### src/rtl/arb_pkg.sv
// Shared definitions for the round-robin select arbiter: requester count,
// select width, FSM state encoding and a wrap-around index helper.
package arb_pkg;

  localparam int unsigned N_REQ = 16;
  localparam int unsigned SEL_W = 4;

  typedef enum logic {
    IDLE  = 1'b0,
    GRANT = 1'b1
  } arb_state_t;

  // Index of the channel after idx, wrapping from N_REQ-1 back to 0.
  function automatic logic [SEL_W-1:0] next_idx(input logic [SEL_W-1:0] idx);
    return idx + {{(SEL_W-1){1'b0}}, 1'b1};
  endfunction

endpackage

### src/rtl/rr_pick.sv
// Combinational round-robin pick: finds the first set request bit scanning
// upward from ptr with wrap-around. Done as rotate, priority-encode, un-rotate.
module rr_pick
  import arb_pkg::*;
(
  input  logic [N_REQ-1:0] req,
  input  logic [SEL_W-1:0] ptr,
  output logic [SEL_W-1:0] pick,
  output logic             any
);

  logic [N_REQ-1:0] rot_s;
  logic [SEL_W-1:0] off_s;

  // Rotate the request vector so that bit ptr lands at position 0.
  always_comb begin
    rot_s = {N_REQ{1'b0}};
    for (int i = 0; i < N_REQ; i++) begin
      rot_s[i] = req[SEL_W'(i) + ptr];
    end
  end

  // Lowest set bit of the rotated vector wins; scanning downward lets it overwrite.
  always_comb begin
    off_s = {SEL_W{1'b0}};
    for (int i = N_REQ - 1; i >= 0; i--) begin
      if (rot_s[i]) begin
        off_s = SEL_W'(i);
      end else begin
        off_s = off_s;
      end
    end
  end

  // Undo the rotation; the 4-bit add wraps modulo N_REQ.
  assign pick = off_s + ptr;
  assign any  = |req;

endmodule

### src/rtl/rr_select_arbiter.sv
// Round-robin arbiter feeding the 4x16 one-hot decoder. Grants one of 16
// requesters, holds its index on select with valid until done, then returns
// to IDLE for at least one cycle. All outputs are registered so the decoder
// sees a glitch-free select.
// Optional feature: define ARB_TIMEOUT_EN to add a hold counter that forces
// a release after MAX_HOLD grant cycles and pulses timeout for one cycle.
module rr_select_arbiter
  import arb_pkg::*;
#(
  parameter int unsigned MAX_HOLD = 255,
  parameter int unsigned HOLD_W   = 8
) (
  input  logic             clk,
  input  logic             reset,
  input  logic [N_REQ-1:0] req,
  input  logic             done,
  output logic [SEL_W-1:0] select,
  output logic             valid,
  output logic             timeout
);

  // A hold limit of zero or one that does not fit the counter is a build error.
  if ((MAX_HOLD == 0) || (MAX_HOLD >= (64'd1 << HOLD_W))) begin : g_bad_hold_cfg
    $error("rr_select_arbiter: MAX_HOLD must be in 1 .. 2**HOLD_W-1");
  end

  arb_state_t       state_r, state_nxt_s;
  logic [SEL_W-1:0] ptr_r, ptr_nxt_s;
  logic [SEL_W-1:0] select_r, select_nxt_s;
  logic             valid_r, valid_nxt_s;
  logic             timeout_r, timeout_nxt_s;
  logic [SEL_W-1:0] pick_s;
  logic             any_s;
  logic             force_rel_s;
  logic             release_s;

  rr_pick u_pick (
    .req  (req),
    .ptr  (ptr_r),
    .pick (pick_s),
    .any  (any_s)
  );

`ifdef ARB_TIMEOUT_EN
  localparam logic [HOLD_W-1:0] HOLD_LAST = HOLD_W'(MAX_HOLD - 1);

  logic [HOLD_W-1:0] hold_cnt_r, hold_cnt_nxt_s;

  // Forced release once the grant has used its full budget without done.
  always_comb begin
    if ((state_r == GRANT) && !done && (hold_cnt_r == HOLD_LAST)) begin
      force_rel_s = 1'b1;
    end else begin
      force_rel_s = 1'b0;
    end
  end

  // Hold counter runs during GRANT and is zero whenever a grant begins.
  always_comb begin
    if ((state_r == GRANT) && !release_s) begin
      hold_cnt_nxt_s = hold_cnt_r + {{(HOLD_W-1){1'b0}}, 1'b1};
    end else begin
      hold_cnt_nxt_s = {HOLD_W{1'b0}};
    end
  end

  // Hold counter register.
  always_ff @(posedge clk) begin
    if (reset) begin
      hold_cnt_r <= {HOLD_W{1'b0}};
    end else begin
      hold_cnt_r <= hold_cnt_nxt_s;
    end
  end
`else
  assign force_rel_s = 1'b0;
`endif

  assign release_s = done || force_rel_s;

  // State register; reset overrides every other event.
  always_ff @(posedge clk) begin
    if (reset) begin
      state_r <= IDLE;
    end else begin
      state_r <= state_nxt_s;
    end
  end

  // Next state: any request starts a grant, a release always passes through IDLE.
  always_comb begin
    state_nxt_s = state_r;
    case (state_r)
      IDLE: begin
        if (any_s) begin
          state_nxt_s = GRANT;
        end else begin
          state_nxt_s = IDLE;
        end
      end
      GRANT: begin
        if (release_s) begin
          state_nxt_s = IDLE;
        end else begin
          state_nxt_s = GRANT;
        end
      end
      default: state_nxt_s = IDLE;
    endcase
  end

  // Next values of the registered outputs and the search pointer.
  always_comb begin
    select_nxt_s  = select_r;
    valid_nxt_s   = 1'b0;
    timeout_nxt_s = 1'b0;
    ptr_nxt_s     = ptr_r;
    case (state_r)
      IDLE: begin
        if (any_s) begin
          select_nxt_s = pick_s;
          valid_nxt_s  = 1'b1;
        end else begin
          select_nxt_s = select_r;
          valid_nxt_s  = 1'b0;
        end
      end
      GRANT: begin
        if (release_s) begin
          valid_nxt_s   = 1'b0;
          timeout_nxt_s = force_rel_s;
          ptr_nxt_s     = next_idx(select_r);
        end else begin
          valid_nxt_s   = 1'b1;
          timeout_nxt_s = 1'b0;
          ptr_nxt_s     = ptr_r;
        end
      end
      default: begin
        select_nxt_s  = {SEL_W{1'b0}};
        valid_nxt_s   = 1'b0;
        timeout_nxt_s = 1'b0;
        ptr_nxt_s     = {SEL_W{1'b0}};
      end
    endcase
  end

  // Output and pointer registers.
  always_ff @(posedge clk) begin
    if (reset) begin
      select_r  <= {SEL_W{1'b0}};
      valid_r   <= 1'b0;
      timeout_r <= 1'b0;
      ptr_r     <= {SEL_W{1'b0}};
    end else begin
      select_r  <= select_nxt_s;
      valid_r   <= valid_nxt_s;
      timeout_r <= timeout_nxt_s;
      ptr_r     <= ptr_nxt_s;
    end
  end

  assign select  = select_r;
  assign valid   = valid_r;
  assign timeout = timeout_r;

endmodule

### config.mk
export PLATFORM = asap7
export DESIGN_NAME = rr_select_arbiter
export DESIGN_NICKNAME = d
export VERILOG_FILES = /design/src/rtl/arb_pkg.sv /design/src/rtl/rr_pick.sv /design/src/rtl/rr_select_arbiter.sv
export SDC_FILE = /design/constraint.sdc
export NUM_CORES = 1
export LEC_CHECK = 0
export ABC_AREA = 1
export BUFFER_PORTS_ARGS = -buffer_cell BUFx3_ASAP7_75t_R
export CAP_MARGIN = 25
export CORE_ASPECT_RATIO = 0.7
export CORE_MARGIN = 1
export CORE_UTILIZATION = 30
export CORNER = BC
export CTS_BUF_LIST = BUFx8_ASAP7_75t_R
export DETAILED_ROUTE_END_ITERATION = 8
export GPL_ROUTABILITY_DRIVEN = 0
export PLACE_DENSITY = 0.45
export SYNTH_ARGS = -nofsm -noshare
export SYNTH_HDL_FRONTEND = slang
export SYNTH_SLANG_ARGS = --single-unit
### constraint.sdc
# times in ps, capacitances in fF
create_clock -name clk -period 385 [get_ports clk]
set_input_delay 115.5 -clock clk [delete_from_list [all_inputs] [get_ports clk]]
set_output_delay 115.5 -clock clk [all_outputs]
set_load 0.5 [all_outputs]
==> results.rst, run 1 <==
.. list-table::
   :header-rows: 1

   * - Metric
     - Value
   * - Status
     - completed
   * - Clock-pin transition on the worst setup and hold timing paths
     - 9 ps
   * - Yosys cell types
     - 33
   * - Endpoint arrival time on the critical path
     - 388 ps
   * - Die Outline Area
     - 163 µm²
   * - Worst reg-to-reg path cell count
     - 17
   * - Leading post-synthesis cells by cell area
     - OAI21x1_ASAP7_75t_R, NOR2x1_ASAP7_75t_R, NAND2x1_ASAP7_75t_R
   * - Instance count of the mapped netlist
     - 331
   * - Synth-to-Final Area Change
     - 9.90%
   * - WL M4
     - 26 µm
   * - Stages on worst setup path
     - 17
   * - Final HPWL DP
     - 649 µm
   * - Startpoint kind of the worst setup timing path
     - flop
   * - Cell area after technology mapping
     - 34.6 µm²
   * - Synthesized area per cell
     - 0.105 µm²
   * - Global-route wire length before repair
     - 1190 µm
   * - Count of max-cap constraint violations
     - 0
   * - Total Negative Setup Slacks
     - 0 ps
   * - Wire length on M2
     - 380 µm
   * - Warning count from the yosys run
     - 1
   * - Wire length per cell after detailed routing
     - 1.75 µm
   * - Number of global-route vias before repair
     - 2,439
   * - Number of fillers in the final layout
     - 565
   * - Via-per-instance ratio
     - 6.25
   * - Final wirelength
     - 733 µm
   * - Number of antenna repair diodes
     - 0
   * - Top cell family by delay on the critical path
     - simple AND/OR/NAND/NOR gates
   * - Worst setup slack after layout
     - 25.0 ps
   * - Placed cell areas
     - 37.4 µm²
   * - DRC errors left
     - 0
   * - Filler-free cell count of the finished design
     - 420
   * - Number of iterations in the first detailed-routing pass
     - 3
   * - Critical Path End Type
     - flop
   * - Buffers from clock root to sink, at most
     - 2
   * - Clock latency on the worst-skew pair
     - 32 ps
   * - Worst setup slack before clock tree synthesis
     - 1.16 ps
   * - Number of instances on the worst hold path
     - 1
   * - Total power per unit cell area
     - 9250 nW/µm²
   * - Clock sink count
     - 9
   * - Reported leakage power
     - 0.0251 µW
   * - Post-CTS sizing
     - 0
   * - Final net count
     - 377
   * - Syn nets
     - 351
   * - Initial cell density of the core
     - 0.313
   * - Area leader, netlist
     - OAI21x1_ASAP7_75t_R
   * - DR vias
     - 2,626
   * - Remaining antenna violation count
     - 0
   * - Die height
     - 11.0 µm
   * - Fmax
     - 2.78 GHz
   * - Fraction of layout cells with a size suffix above 1
     - 0.329
   * - TritonCTS clock tree
     - built
   * - TritonCTS Buffers
     - 3
   * - H-tree depth
     - 1
   * - Setup-failing EPs final
     - 0
   * - Slew Viols, Final
     - 0
   * - M3 wirelength from detailed routing
     - 301 µm
   * - Crit path cell chain
     - BUFx6f > NAND2x2 > XOR2x2 > AND3x1 > NOR2x1 > NAND2x1 > AND2x4 > AOI21x1 > OAI21x1 > AOI21x1 > OAI21x1 > AOI21x1 > OAI21x1 > NAND3x1 > FAx1 > XNOR2x2 > OA21x2
   * - Die Span X
     - 14.8 µm
   * - Core ar.
     - 111 µm²
   * - Worst clock skew on the final layout
     - 0.867 ps
   * - Unrepaired setup endpoints after global routing
     - no
   * - CTS Root Buffer Type
     - BUFx8_ASAP7_75t_R
   * - Ports placed on the boundary
     - 25
   * - Number of hold-slack violations in the final timing report
     - 0
   * - Slew at the pin with the worst max-slew slack
     - 68.3 ps
   * - Class of the most critical setup path
     - flop to flop
   * - Global-route congestion overflow total
     - 0
   * - Period Utilization, post-route
     - 0.935
   * - GRT Resource Usage Total
     - 0.0556
   * - Number of hold buffers added after CTS
     - 0
   * - Post-CTS setup repair buffer count
     - 0
   * - Final worst path period need
     - 360 ps
   * - Worst-path maximum fanout
     - 13
   * - Synth Register Bits
     - 9
   * - IO buf count
     - 23
   * - Count of placed standard cells including taps
     - 416
   * - Data required time at the worst endpoint
     - 413 ps
   * - Slew HR
     - 0.787
   * - Largest net degree at the start of global routing
     - 17
   * - Initial DRC Count
     - 28
   * - HP Class
     - flop to flop
   * - Sequential area share after synthesis
     - 0.0759
   * - Number of rows in the core area
     - 32
   * - Final Instance Area
     - 38.0 µm²
   * - Peak supply drop
     - 2190 µV
   * - Delay of the slowest critical-path stage
     - 61 ps
   * - Critical path buffer and inverter count
     - 1
   * - Share of the core filled with cells
     - 0.344
   * - Library cell contributing the largest single delay on the critical path
     - DFFHQNx1_ASAP7_75t_R
   * - Top-area cell type share of the netlist area
     - 0.145
==> synthesized netlist by cell type <==
cell type             number
BUFx3_ASAP7_75t_R          3
DFFHQNx1_ASAP7_75t_R       9
NAND2x2_ASAP7_75t_R        5
INVx6_ASAP7_75t_R          1
XOR2x1_ASAP7_75t_R         1
BUFx12f_ASAP7_75t_R        4
AND2x4_ASAP7_75t_R         6
BUFx2_ASAP7_75t_R          1
XNOR2x2_ASAP7_75t_R        1
XNOR2x1_ASAP7_75t_R        1
INVx2_ASAP7_75t_R          9
AO21x1_ASAP7_75t_R        22
AND3x1_ASAP7_75t_R         3
INVx1_ASAP7_75t_R         36
NAND3x1_ASAP7_75t_R        1
AOI21x1_ASAP7_75t_R       27
AO21x2_ASAP7_75t_R         2
OA211x2_ASAP7_75t_R        1
INVx3_ASAP7_75t_R          2
FAx1_ASAP7_75t_R           1
OR4x1_ASAP7_75t_R          2
NOR2x2_ASAP7_75t_R         3
AND2x2_ASAP7_75t_R        16
NOR2x1_ASAP7_75t_R        45
XOR2x2_ASAP7_75t_R        13
OA21x2_ASAP7_75t_R        20
NAND2x1_ASAP7_75t_R       44
AOI211x1_ASAP7_75t_R       1
TIELOx1_ASAP7_75t_R        1
OAI21x1_ASAP7_75t_R       43
OR5x1_ASAP7_75t_R          2
BUFx6f_ASAP7_75t_R         3
BUFx4f_ASAP7_75t_R         2
==> cells by family (layout without fill, tap and decap cells) <==
group	after synthesis	in the layout	synth area share
flip-flops	9	9	0.0759
adder cells (fa/ha/maj)	1	1	0.00590
XOR/XNOR	16	16	0.0750
AND/OR/NAND/NOR	127	127	0.349
other	1	1	0.00126
buffers and inverters	61	86	0.128
AO/OA/AOI/OAI	116	116	0.365
==> cell type report <==
class	instances	area (µm²)	area share
Clock buffer	3	0.525	0.0138
Inverter	48	2.36	0.0621
Tap cell	64	1.87	0.0491
Multi-Input combinational cell	260	27.5	0.724
Tie cell	1	0.0437	0.00115
Timing Repair Buffer	34	3.03	0.0798
Clock inverter	1	0.0583	0.00153
Sequential cell	9	2.62	0.0690
==> placed cells by master, fill, tap and decap left out, types with 3 or more instances in the layout <==
cell	count
NOR2x2_ASAP7_75t_R	3
DFFHQNx1_ASAP7_75t_R	9
BUFx8_ASAP7_75t_R	3
OAI21x1_ASAP7_75t_R	43
NAND2x1_ASAP7_75t_R	44
XOR2x2_ASAP7_75t_R	13
AND2x2_ASAP7_75t_R	16
AO21x1_ASAP7_75t_R	22
OA21x2_ASAP7_75t_R	20
INVx2_ASAP7_75t_R	10
AND2x4_ASAP7_75t_R	6
AND3x1_ASAP7_75t_R	3
BUFx3_ASAP7_75t_R	33
NOR2x1_ASAP7_75t_R	45
AOI21x1_ASAP7_75t_R	27
INVx1_ASAP7_75t_R	36
NAND2x2_ASAP7_75t_R	5
==> worst paths after layout <==
path	startpoint	endpoint	slack, ps
hold reg to reg	valid$_SDFF_PP0_	valid$_SDFF_PP0_	42
setup / recovery	ptr_r[1]$_SDFFE_PP0P_	select[2]$_SDFFE_PP0P_	25
hold / removal	valid$_SDFF_PP0_	valid$_SDFF_PP0_	42
setup reg to reg	ptr_r[1]$_SDFFE_PP0P_	select[2]$_SDFFE_PP0P_	25
==> per-layer routing <==
metal,vias up,share of wire,track usage
M7,-,0,0
M6,0,0,0
M5,0,0.034,0.0130
M4,22,0.035,0.00666
M3,88,0.41,0.0922
M2,1410,0.52,0.158
M1,1106,-,-
==> per-stage QoR <==
| stage | hold WS [ps] | total power (µW) |
|---|---|---|
| final | 42.1 | 352 |
| after global routing | 43.9 | 366 |
| after CTS | 42.5 | 353 |
| after detailed placement | 42.5 | 302 |
| after global placement | 41.6 | 303 |
| after floorplan | 40.1 | 276 |
==> state kept, by name (all words and copies together), names as in the netlist <==
register  flops
ptr_r         4
select        4
valid         1
==> power by group <==
group	total (µW)	switching (µW)	internal [µW]
Sequential	46.0	5.49	40.5
Combinational	254	149	105
Clock	51.2	15.3	36.0
Total	352	170	182
Power figures use the tool's default switching activity.
==> run 2, diff against run 1 <==
PLACE_DENSITY = 0.47   (was 0.45)
REMOVE_ABC_BUFFERS = 1   (was not set)
clock period = 305 ps   (was 385 ps; I/O delays follow)
==> run 2 against run 1 <==
  * The flow now finishes with violations (negative setup slack)
  * Register-to-register slack lost 48 ps
  * Critical path depth grew 4
  * Cell area grew 12%
  * Global-route usage grew 0.22 points
  * Sequential cell count is the same
  * Sequential power grew 21%
  * Via count grew 7.9%
  * Power grew 38%
  * Non-clock buffer count grew 46
  * Sequential share of layout area shrank 0.72 points
  * Clock skew shrank 0.078 ps
  * Critical endpoint is now select[3]$_SDFFE_PP0P_
==> results.rst, run 2 (synthesis results as in run 1) <==
.. list-table::
   :header-rows: 1

   * - Metric
     - Value
   * - Status
     - finished with violations
   * - Failing checks
     - negative setup slack
   * - Delay of the slowest critical-path stage
     - 38 ps
   * - Most used cell along the critical path
     - AOI21x1_ASAP7_75t_R
   * - Total Negative Setup Slacks
     - -68.1 ps
   * - DR vias
     - 2,834
   * - Wire length per cell after detailed routing
     - 1.65 µm
   * - Worst-path maximum fanout
     - 14
   * - Library cell contributing the largest single delay on the critical path
     - DFFHQNx1_ASAP7_75t_R
   * - GRT Resource Usage Total
     - 0.0577
   * - Ports placed on the boundary
     - 25
   * - Period Utilization, post-route
     - 1.07
   * - Reported leakage power
     - 0.0299 µW
   * - Count of max-cap constraint violations
     - 0
   * - Slew HR
     - 0.858
   * - H-tree depth
     - 1
   * - Commonest cells after routing, fill and taps aside
     - BUFx3_ASAP7_75t_R, NAND2x1_ASAP7_75t_R, OAI21x1_ASAP7_75t_R, NOR2x1_ASAP7_75t_R, INVx1_ASAP7_75t_R
   * - Area of the multi-input gates
     - 27.6 µm²
   * - Unrepaired setup endpoints after global routing
     - yes
   * - Class of the most critical setup path
     - flop to flop
   * - Setup-failing EPs final
     - 4
   * - Buffers from clock root to sink, at most
     - 2
   * - DRC errors left
     - 0
   * - Worst reg-to-reg path cell count
     - 21
   * - Slew Viols, Final
     - 0
   * - Most common cell after layout, fill and taps aside
     - BUFx3_ASAP7_75t_R
   * - Number of iterations in the first detailed-routing pass
     - 2
   * - Sequential cell area
     - 2.62 µm²
   * - TritonCTS clock tree
     - built
   * - Count of placed standard cells including taps
     - 459
   * - Number of global-route vias before repair
     - 2,547
   * - Global-route congestion overflow total
     - 0
   * - Worst setup slack after layout
     - -22.6 ps
   * - HP Class
     - flop to flop
   * - Worst r2r src
     - ptr_r[0]$_SDFFE_PP0P_
   * - Final HPWL DP
     - 702 µm
   * - Peak supply drop
     - 2340 µV
   * - Die Outline Area
     - 163 µm²
   * - Crit path cell chain
     - BUFx6f > BUFx6f > NOR2x1 > BUFx3 > OAI21x1 > AOI21x1 > OA21x2 > AO21x1 > NAND2x1 > NOR2x1 > INVx1 > AOI21x1 > NOR2x2 > NAND2x2 > NAND2x2 > AOI21x1 > NAND2x1 > OAI21x1 > INVx2 > NAND2x1 > AOI21x1
   * - Post-route total power
     - 484 µW
   * - Endpoint of the most critical setup path
     - select[3]$_SDFFE_PP0P_
   * - Core ar.
     - 111 µm²
   * - Endpoint arrival time on the critical path
     - 350 ps
   * - Worst reg2reg path endpoint
     - select[3]$_SDFFE_PP0P_
   * - Worst setup slack before clock tree synthesis
     - -46.7 ps
   * - Final worst path period need
     - 328 ps
   * - Number of antenna repair diodes
     - 0
   * - Data required time at the worst endpoint
     - 328 ps
   * - Via-per-instance ratio
     - 6.08
   * - Filler-free cell count of the finished design
     - 466
   * - Number of rows in the core area
     - 32
   * - Worst setup startpoint
     - ptr_r[0]$_SDFFE_PP0P_
   * - Clock-pin transition on the worst setup and hold timing paths
     - 8 ps
   * - Total power per unit cell area
     - 11,400 nW/µm²
   * - Largest net degree at the start of global routing
     - 15
   * - Final wirelength
     - 770 µm
   * - Remaining antenna violation count
     - 0
   * - Startpoint of the worst hold path
     - valid$_SDFF_PP0_
   * - Initial cell density of the core
     - 0.313
   * - CTS Root Buffer Type
     - BUFx8_ASAP7_75t_R
   * - Die Span X
     - 14.8 µm
   * - Worst clock skew on the final layout
     - 0.789 ps
   * - Clock sink count
     - 9
   * - Critical Path End Type
     - flop
   * - Synth-to-Final Area Change
     - 22.7%
   * - Fmax
     - 3.05 GHz
   * - Clock latency on the worst-skew pair
     - 32 ps
   * - Critical path buffer and inverter count
     - 5
   * - Initial DRC Count
     - 39
   * - Number of hold-slack violations in the final timing report
     - 0
   * - Final net count
     - 423
   * - Startpoint kind of the worst setup timing path
     - flop
   * - Slew at the pin with the worst max-slew slack
     - 45.5 ps
   * - Fraction of layout cells with a size suffix above 1
     - 0.410
   * - Number of hold buffers added after CTS
     - 0
   * - Reg2reg setup slack
     - -23 ps
   * - Global-route wire length before repair
     - 1230 µm
   * - Number of fillers in the final layout
     - 579
   * - Die height
     - 11.0 µm
   * - Top cell family by delay on the critical path
     - compound AO/OA/AOI/OAI gates
   * - TritonCTS Buffers
     - 3
   * - Stages on worst setup path
     - 21
   * - IO buf count
     - 23
[run 2: cell types whose count changed in the layout (fill, tap and decap cells not counted)]
| cell | before | now |
|---|---|---|
| NOR2x2_ASAP7_75t_R | 3 | 5 |
| BUFx6f_ASAP7_75t_R | 1 | 6 |
| NOR2x1_ASAP7_75t_R | 45 | 43 |
| BUFx3_ASAP7_75t_R | 33 | 74 |
[run 2: final cells by class]
| class | count | share of cell area |
|---|---|---|
| Clock inverter | 1 | 0.00103 |
| Sequential cell | 9 | 0.0618 |
| Multi-Input combinational cell | 260 | 0.651 |
| Inverter | 48 | 0.0560 |
| Timing Repair Buffer | 80 | 0.173 |
| Tap cell | 64 | 0.0440 |
| Clock buffer | 3 | 0.0124 |
| Tie cell | 1 | 0.00103 |
[run 2: layer usage]
layer	global-route usage	routed length, µm	up-vias
M6	0	0	0
M4	0.00809	32	22
M2	0.165	403	1519
M1	-	-	1198
M5	0.00916	17	0
M7	0	0	-
M3	0.0974	317	95
[run 2: worst min-delay path by stage]
stage / to / slack, ps / cells after the start
6_report: valid$_SDFF_PP0_ / 42 / 1
5_1_grt: valid$_SDFF_PP0_ / 44 / 1
4_1_cts: valid$_SDFF_PP0_ / 42 / 1
3_5_place_dp: valid$_SDFF_PP0_ / 42 / 1
3_3_place_gp: valid$_SDFF_PP0_ / 42 / 1
2_1_floorplan: valid$_SDFF_PP0_ / 40 / 1
[run 2: worst reg2reg max path, stage by stage (launching register included)]
cell	delay, ps
DFFHQNx1_ASAP7_75t_R	38
BUFx6f_ASAP7_75t_R	19
BUFx6f_ASAP7_75t_R	26
NOR2x1_ASAP7_75t_R	22
BUFx3_ASAP7_75t_R	19
OAI21x1_ASAP7_75t_R	11
AOI21x1_ASAP7_75t_R	11
OA21x2_ASAP7_75t_R	18
AO21x1_ASAP7_75t_R	20
NAND2x1_ASAP7_75t_R	13
NOR2x1_ASAP7_75t_R	13
INVx1_ASAP7_75t_R	9
AOI21x1_ASAP7_75t_R	12
NOR2x2_ASAP7_75t_R	11
NAND2x2_ASAP7_75t_R	10
NAND2x2_ASAP7_75t_R	12
AOI21x1_ASAP7_75t_R	9
NAND2x1_ASAP7_75t_R	10
OAI21x1_ASAP7_75t_R	11
INVx2_ASAP7_75t_R	7
NAND2x1_ASAP7_75t_R	7
AOI21x1_ASAP7_75t_R	9
[run 2: power breakdown]
group | internal, µW | switching [µW]
Combinational | 166 | 200
Sequential | 51.2 | 4.63
Clock | 45.1 | 17.8
Total | 262 | 222
[run 2: metrics by stage]
step | hold WS (ps) | area [µm²] | util
floorplan | 40.1 | 32.5 | -
CTS | 42.1 | 42.2 | 0.381
global route | 43.7 | 42.5 | 0.384
detailed placement | 41.7 | 41.5 | 0.375
finish | 41.8 | 42.5 | 0.384
global placement | 41.7 | 41.5 | 0.375
[run 2: timing repair]
| action | 4_1_cts | 5_1_grt |
|---|---|---|
| resized for setup | 1 | 2 |
| endpoints found under the setup margin | 4 | 4 |
| setup buffers | 1 | 2 |
| pin swaps | 10 | 1 |
==> run 3, diff against run 2 <==
ABC_AREA = not set   (was 1)
HOLD_SLACK_MARGIN = 12.0   (was not set)
==> run 3 against run 2 <==
  * The flow still finishes with violations (negative setup slack)
  * Routed wire length up 20%
  * Cell area up 1.6%
  * Final cell count down 3.6%
  * Highest routed layer unchanged
==> results.rst, run 3 <==
.. list-table::
   :header-rows: 1

   * - Metric
     - Value
   * - Status
     - finished with violations
   * - Failing checks
     - negative setup slack
   * - Most repeated cell in the gate-level netlist after synthesis
     - OA211x2_ASAP7_75t_R
   * - Top cells by instance count after synthesis
     - OA211x2_ASAP7_75t_R, OR3x1_ASAP7_75t_R, NAND2x1_ASAP7_75t_R, INVx1_ASAP7_75t_R, XNOR2x2_ASAP7_75t_R
   * - Global-route congestion overflow total
     - 0
   * - Wire length per cell after detailed routing
     - 2.06 µm
   * - Critical Path End Type
     - flop
   * - Via-per-instance ratio
     - 7.21
   * - H-tree depth
     - 1
   * - DRC errors left
     - 0
   * - Slew HR
     - 0.873
   * - Synthesized area per cell
     - 0.110 µm²
   * - Die Outline Area
     - 159 µm²
   * - Number of iterations in the first detailed-routing pass
     - 4
   * - Total Negative Setup Slacks
     - -56.5 ps
   * - Die height
     - 10.9 µm
   * - Worst setup slack after layout
     - -31.9 ps
   * - Sequential area share after synthesis
     - 0.0780
   * - Warning count from the yosys run
     - 1
   * - Final wirelength
     - 923 µm
   * - Delay of the slowest critical-path stage
     - 43 ps
   * - Slew at the pin with the worst max-slew slack
     - 40.8 ps
   * - TritonCTS clock tree
     - built
   * - GRT Resource Usage Total
     - 0.0688
   * - Global-route wire length before repair
     - 1420 µm
   * - CTS Root Buffer Type
     - BUFx8_ASAP7_75t_R
   * - Yosys cell types
     - 36
   * - Number of global-route vias before repair
     - 2,823
   * - Peak supply drop
     - 2510 µV
   * - Most common cell after layout, fill and taps aside
     - BUFx3_ASAP7_75t_R
   * - Post-route total power
     - 483 µW
   * - Unrepaired setup endpoints after global routing
     - yes
   * - Number of antenna repair diodes
     - 0
   * - TritonCTS Buffers
     - 3
   * - Count of max-cap constraint violations
     - 0
   * - Leading post-synthesis cells by cell area
     - OA211x2_ASAP7_75t_R, XNOR2x2_ASAP7_75t_R, OR3x1_ASAP7_75t_R
   * - Cell area after technology mapping
     - 33.7 µm²
   * - Worst reg2reg path endpoint
     - select[2]$_SDFFE_PP0P_
   * - Period Utilization, post-route
     - 1.10
   * - Most used cell along the critical path
     - OA211x2_ASAP7_75t_R
   * - Setup-failing EPs final
     - 3
   * - Fraction of layout cells with a size suffix above 1
     - 0.517
   * - Share of the core filled with cells
     - 0.397
   * - Die Span X
     - 14.7 µm
   * - Final HPWL DP
     - 803 µm
   * - Synth-to-Final Area Change
     - 28.2%
   * - End point of the worst hold path
     - ptr_r[0]$_SDFFE_PP0P_
   * - Remaining antenna violation count
     - 0
   * - Reported leakage power
     - 0.0321 µW
   * - Fmax
     - 2.97 GHz
   * - Final worst path period need
     - 337 ps
   * - Crit path cell chain
     - BUFx6f > BUFx12f > NAND2x1 > OA211x2 > OR4x1 > AND4x1 > OA21x2 > AO221x1 > AOI211x1 > OA211x2 > INVx2 > FAx1 > XNOR2x2 > XNOR2x2 > OA211x2
   * - Worst r2r src
     - ptr_r[1]$_SDFFE_PP0P_
   * - Final net count
     - 406
   * - Class of the most critical setup path
     - flop to flop
   * - Number of rows in the core area
     - 32
   * - Largest net degree at the start of global routing
     - 19
   * - Area leader, netlist
     - OA211x2_ASAP7_75t_R
   * - HP Class
     - flop to flop
   * - Clock sink count
     - 9
   * - Initial DRC Count
     - 101
   * - Number of hold buffers added after CTS
     - 0
   * - Total power per unit cell area
     - 11,200 nW/µm²
   * - IO buf count
     - 23
   * - Ports placed on the boundary
     - 25
   * - Post-CTS setup repair buffer count
     - 0
   * - Commonest cells after routing, fill and taps aside
     - BUFx3_ASAP7_75t_R, OA211x2_ASAP7_75t_R, OR3x1_ASAP7_75t_R, INVx1_ASAP7_75t_R, NAND2x1_ASAP7_75t_R
   * - Number of hold-slack violations in the final timing report
     - 0
   * - DR vias
     - 3,237
   * - Slew Viols, Final
     - 0
   * - Data required time at the worst endpoint
     - 328 ps
   * - Number of fillers in the final layout
     - 598
   * - Endpoint arrival time on the critical path
     - 360 ps
   * - Startpoint kind of the worst setup timing path
     - flop
   * - Buffers from clock root to sink, at most
     - 2
   * - Reg2reg setup slack
     - -32 ps
   * - Top-area cell type share of the netlist area
     - 0.173
   * - Worst reg-to-reg path cell count
     - 15
   * - Clock-pin transition on the worst setup and hold timing paths
     - 9 ps
   * - Initial cell density of the core
     - 0.310
   * - Library cell contributing the largest single delay on the critical path
     - DFFHQNx1_ASAP7_75t_R
   * - Startpoint of the worst hold path
     - select[0]$_SDFFE_PP0P_
   * - Instance count of the mapped netlist
     - 306
   * - Share of synthesized flip-flops with an asynchronous set or reset
     - 0
   * - Synth Register Bits
     - 9
   * - Core ar.
     - 109 µm²
   * - Worst-path maximum fanout
     - 10
   * - Top FF cell, synth
     - DFFHQNx1_ASAP7_75t_R
   * - Clock latency on the worst-skew pair
     - 32 ps
   * - Worst clock skew on the final layout
     - 1.13 ps
   * - Number of instances on the worst hold path
     - 1
run 3: cell count changes in the layout (fill, tap and decap cells not counted), moves of 14 or more:
cell,delta
OA211x2_ASAP7_75t_R,+49
AOI21x1_ASAP7_75t_R,-22
XNOR2x2_ASAP7_75t_R,+18
NAND2x1_ASAP7_75t_R,-14
NOR2x1_ASAP7_75t_R,-40
OR3x1_ASAP7_75t_R,+34
OAI21x1_ASAP7_75t_R,-41
run 3: what timing repair did:
action / CTS / global route
pin swaps: 5 / 4
endpoints found under the setup margin: 3 / 3
resized for setup: 7 / 2
gates cloned: 2 / 0
run 3: cell families after synthesis:
group / Yosys count / share of synthesized area
AO/OA/AOI/OAI: 108 / 0.382
flip-flops: 9 / 0.0780
other: 1 / 0.00130
buffers and inverters: 48 / 0.0979
adder cells (fa/ha/maj): 1 / 0.00606
AND/OR/NAND/NOR: 118 / 0.334
XOR/XNOR: 21 / 0.100
run 3: worst max path at each step:
| stage | slack, ps | endpoint | start | depth (start not counted) |
|---|---|---|---|---|
| after floorplan | -159 | select[2]$_SDFFE_PP0P_ | ptr_r[1]$_SDFFE_PP0P_ | 13 |
| after global placement | -60 | select[2]$_SDFFE_PP0P_ | req[1] | 14 |
| after detailed placement | -61 | select[2]$_SDFFE_PP0P_ | req[9] | 14 |
| after CTS | -31 | select[2]$_SDFFE_PP0P_ | ptr_r[1]$_SDFFE_PP0P_ | 15 |
| after global routing | -39 | select[2]$_SDFFE_PP0P_ | ptr_r[1]$_SDFFE_PP0P_ | 15 |
| final | -32 | select[2]$_SDFFE_PP0P_ | ptr_r[1]$_SDFFE_PP0P_ | 15 |
run 3: report_power, final:
part	total (µW)	switching, µW	internal (µW)
Clock	64.1	19.0	45.1
Combinational	365	169	196
Sequential	54.6	3.91	50.7
Total	483	192	291
run 3: critical path, delay by kind of cell, from the launching register on:
| family | cells | cell delay, ps |
|---|---|---|
| buffers and inverters | 3 | 42 |
| DFF | 1 | 43 |
| and+or+nand+nor | 3 | 52 |
| xor gates and xnor gates | 2 | 48 |
| AOI/OAI and AO/OA | 6 | 121 |
| adders and majority gates | 1 | 16 |
run 3: layout make-up:
cell class	instances	area [µm²]	area share
clock inverters	1	0.0437	0.00101
inverters	31	1.39	0.0321
multi-input cells	248	27.8	0.645
clock buffers	3	0.525	0.0122
repair buffers	92	8.81	0.204
flip-flops and latches	9	2.62	0.0608
tie cells	1	0.0437	0.00101
well taps	64	1.87	0.0433
run 3: through the flow:
stage / hold slack [ps] / cells / setup WS, ps / cell area, µm²
floorplan: 52.2 / 289 / -159 / 31.7
global placement: 58.7 / 443 / -60.3 / 41.9
detailed placement: 57.7 / 443 / -60.9 / 41.9
CTS: 57.7 / 449 / -31.3 / 43.1
global route: 58.8 / 449 / -38.9 / 43.1
finish: 58.4 / 449 / -31.9 / 43.1
run 3: per-layer routing:
layer / up-vias / wire (µm) / global-route usage
M4: 10 / 53 / 0.00953
M3: 141 / 379 / 0.119
M7: - / 0 / 0
M1: 1289 / - / -
M5: 0 / 5 / 0.00309
M2: 1797 / 484 / 0.202
M6: 0 / 0 / 0
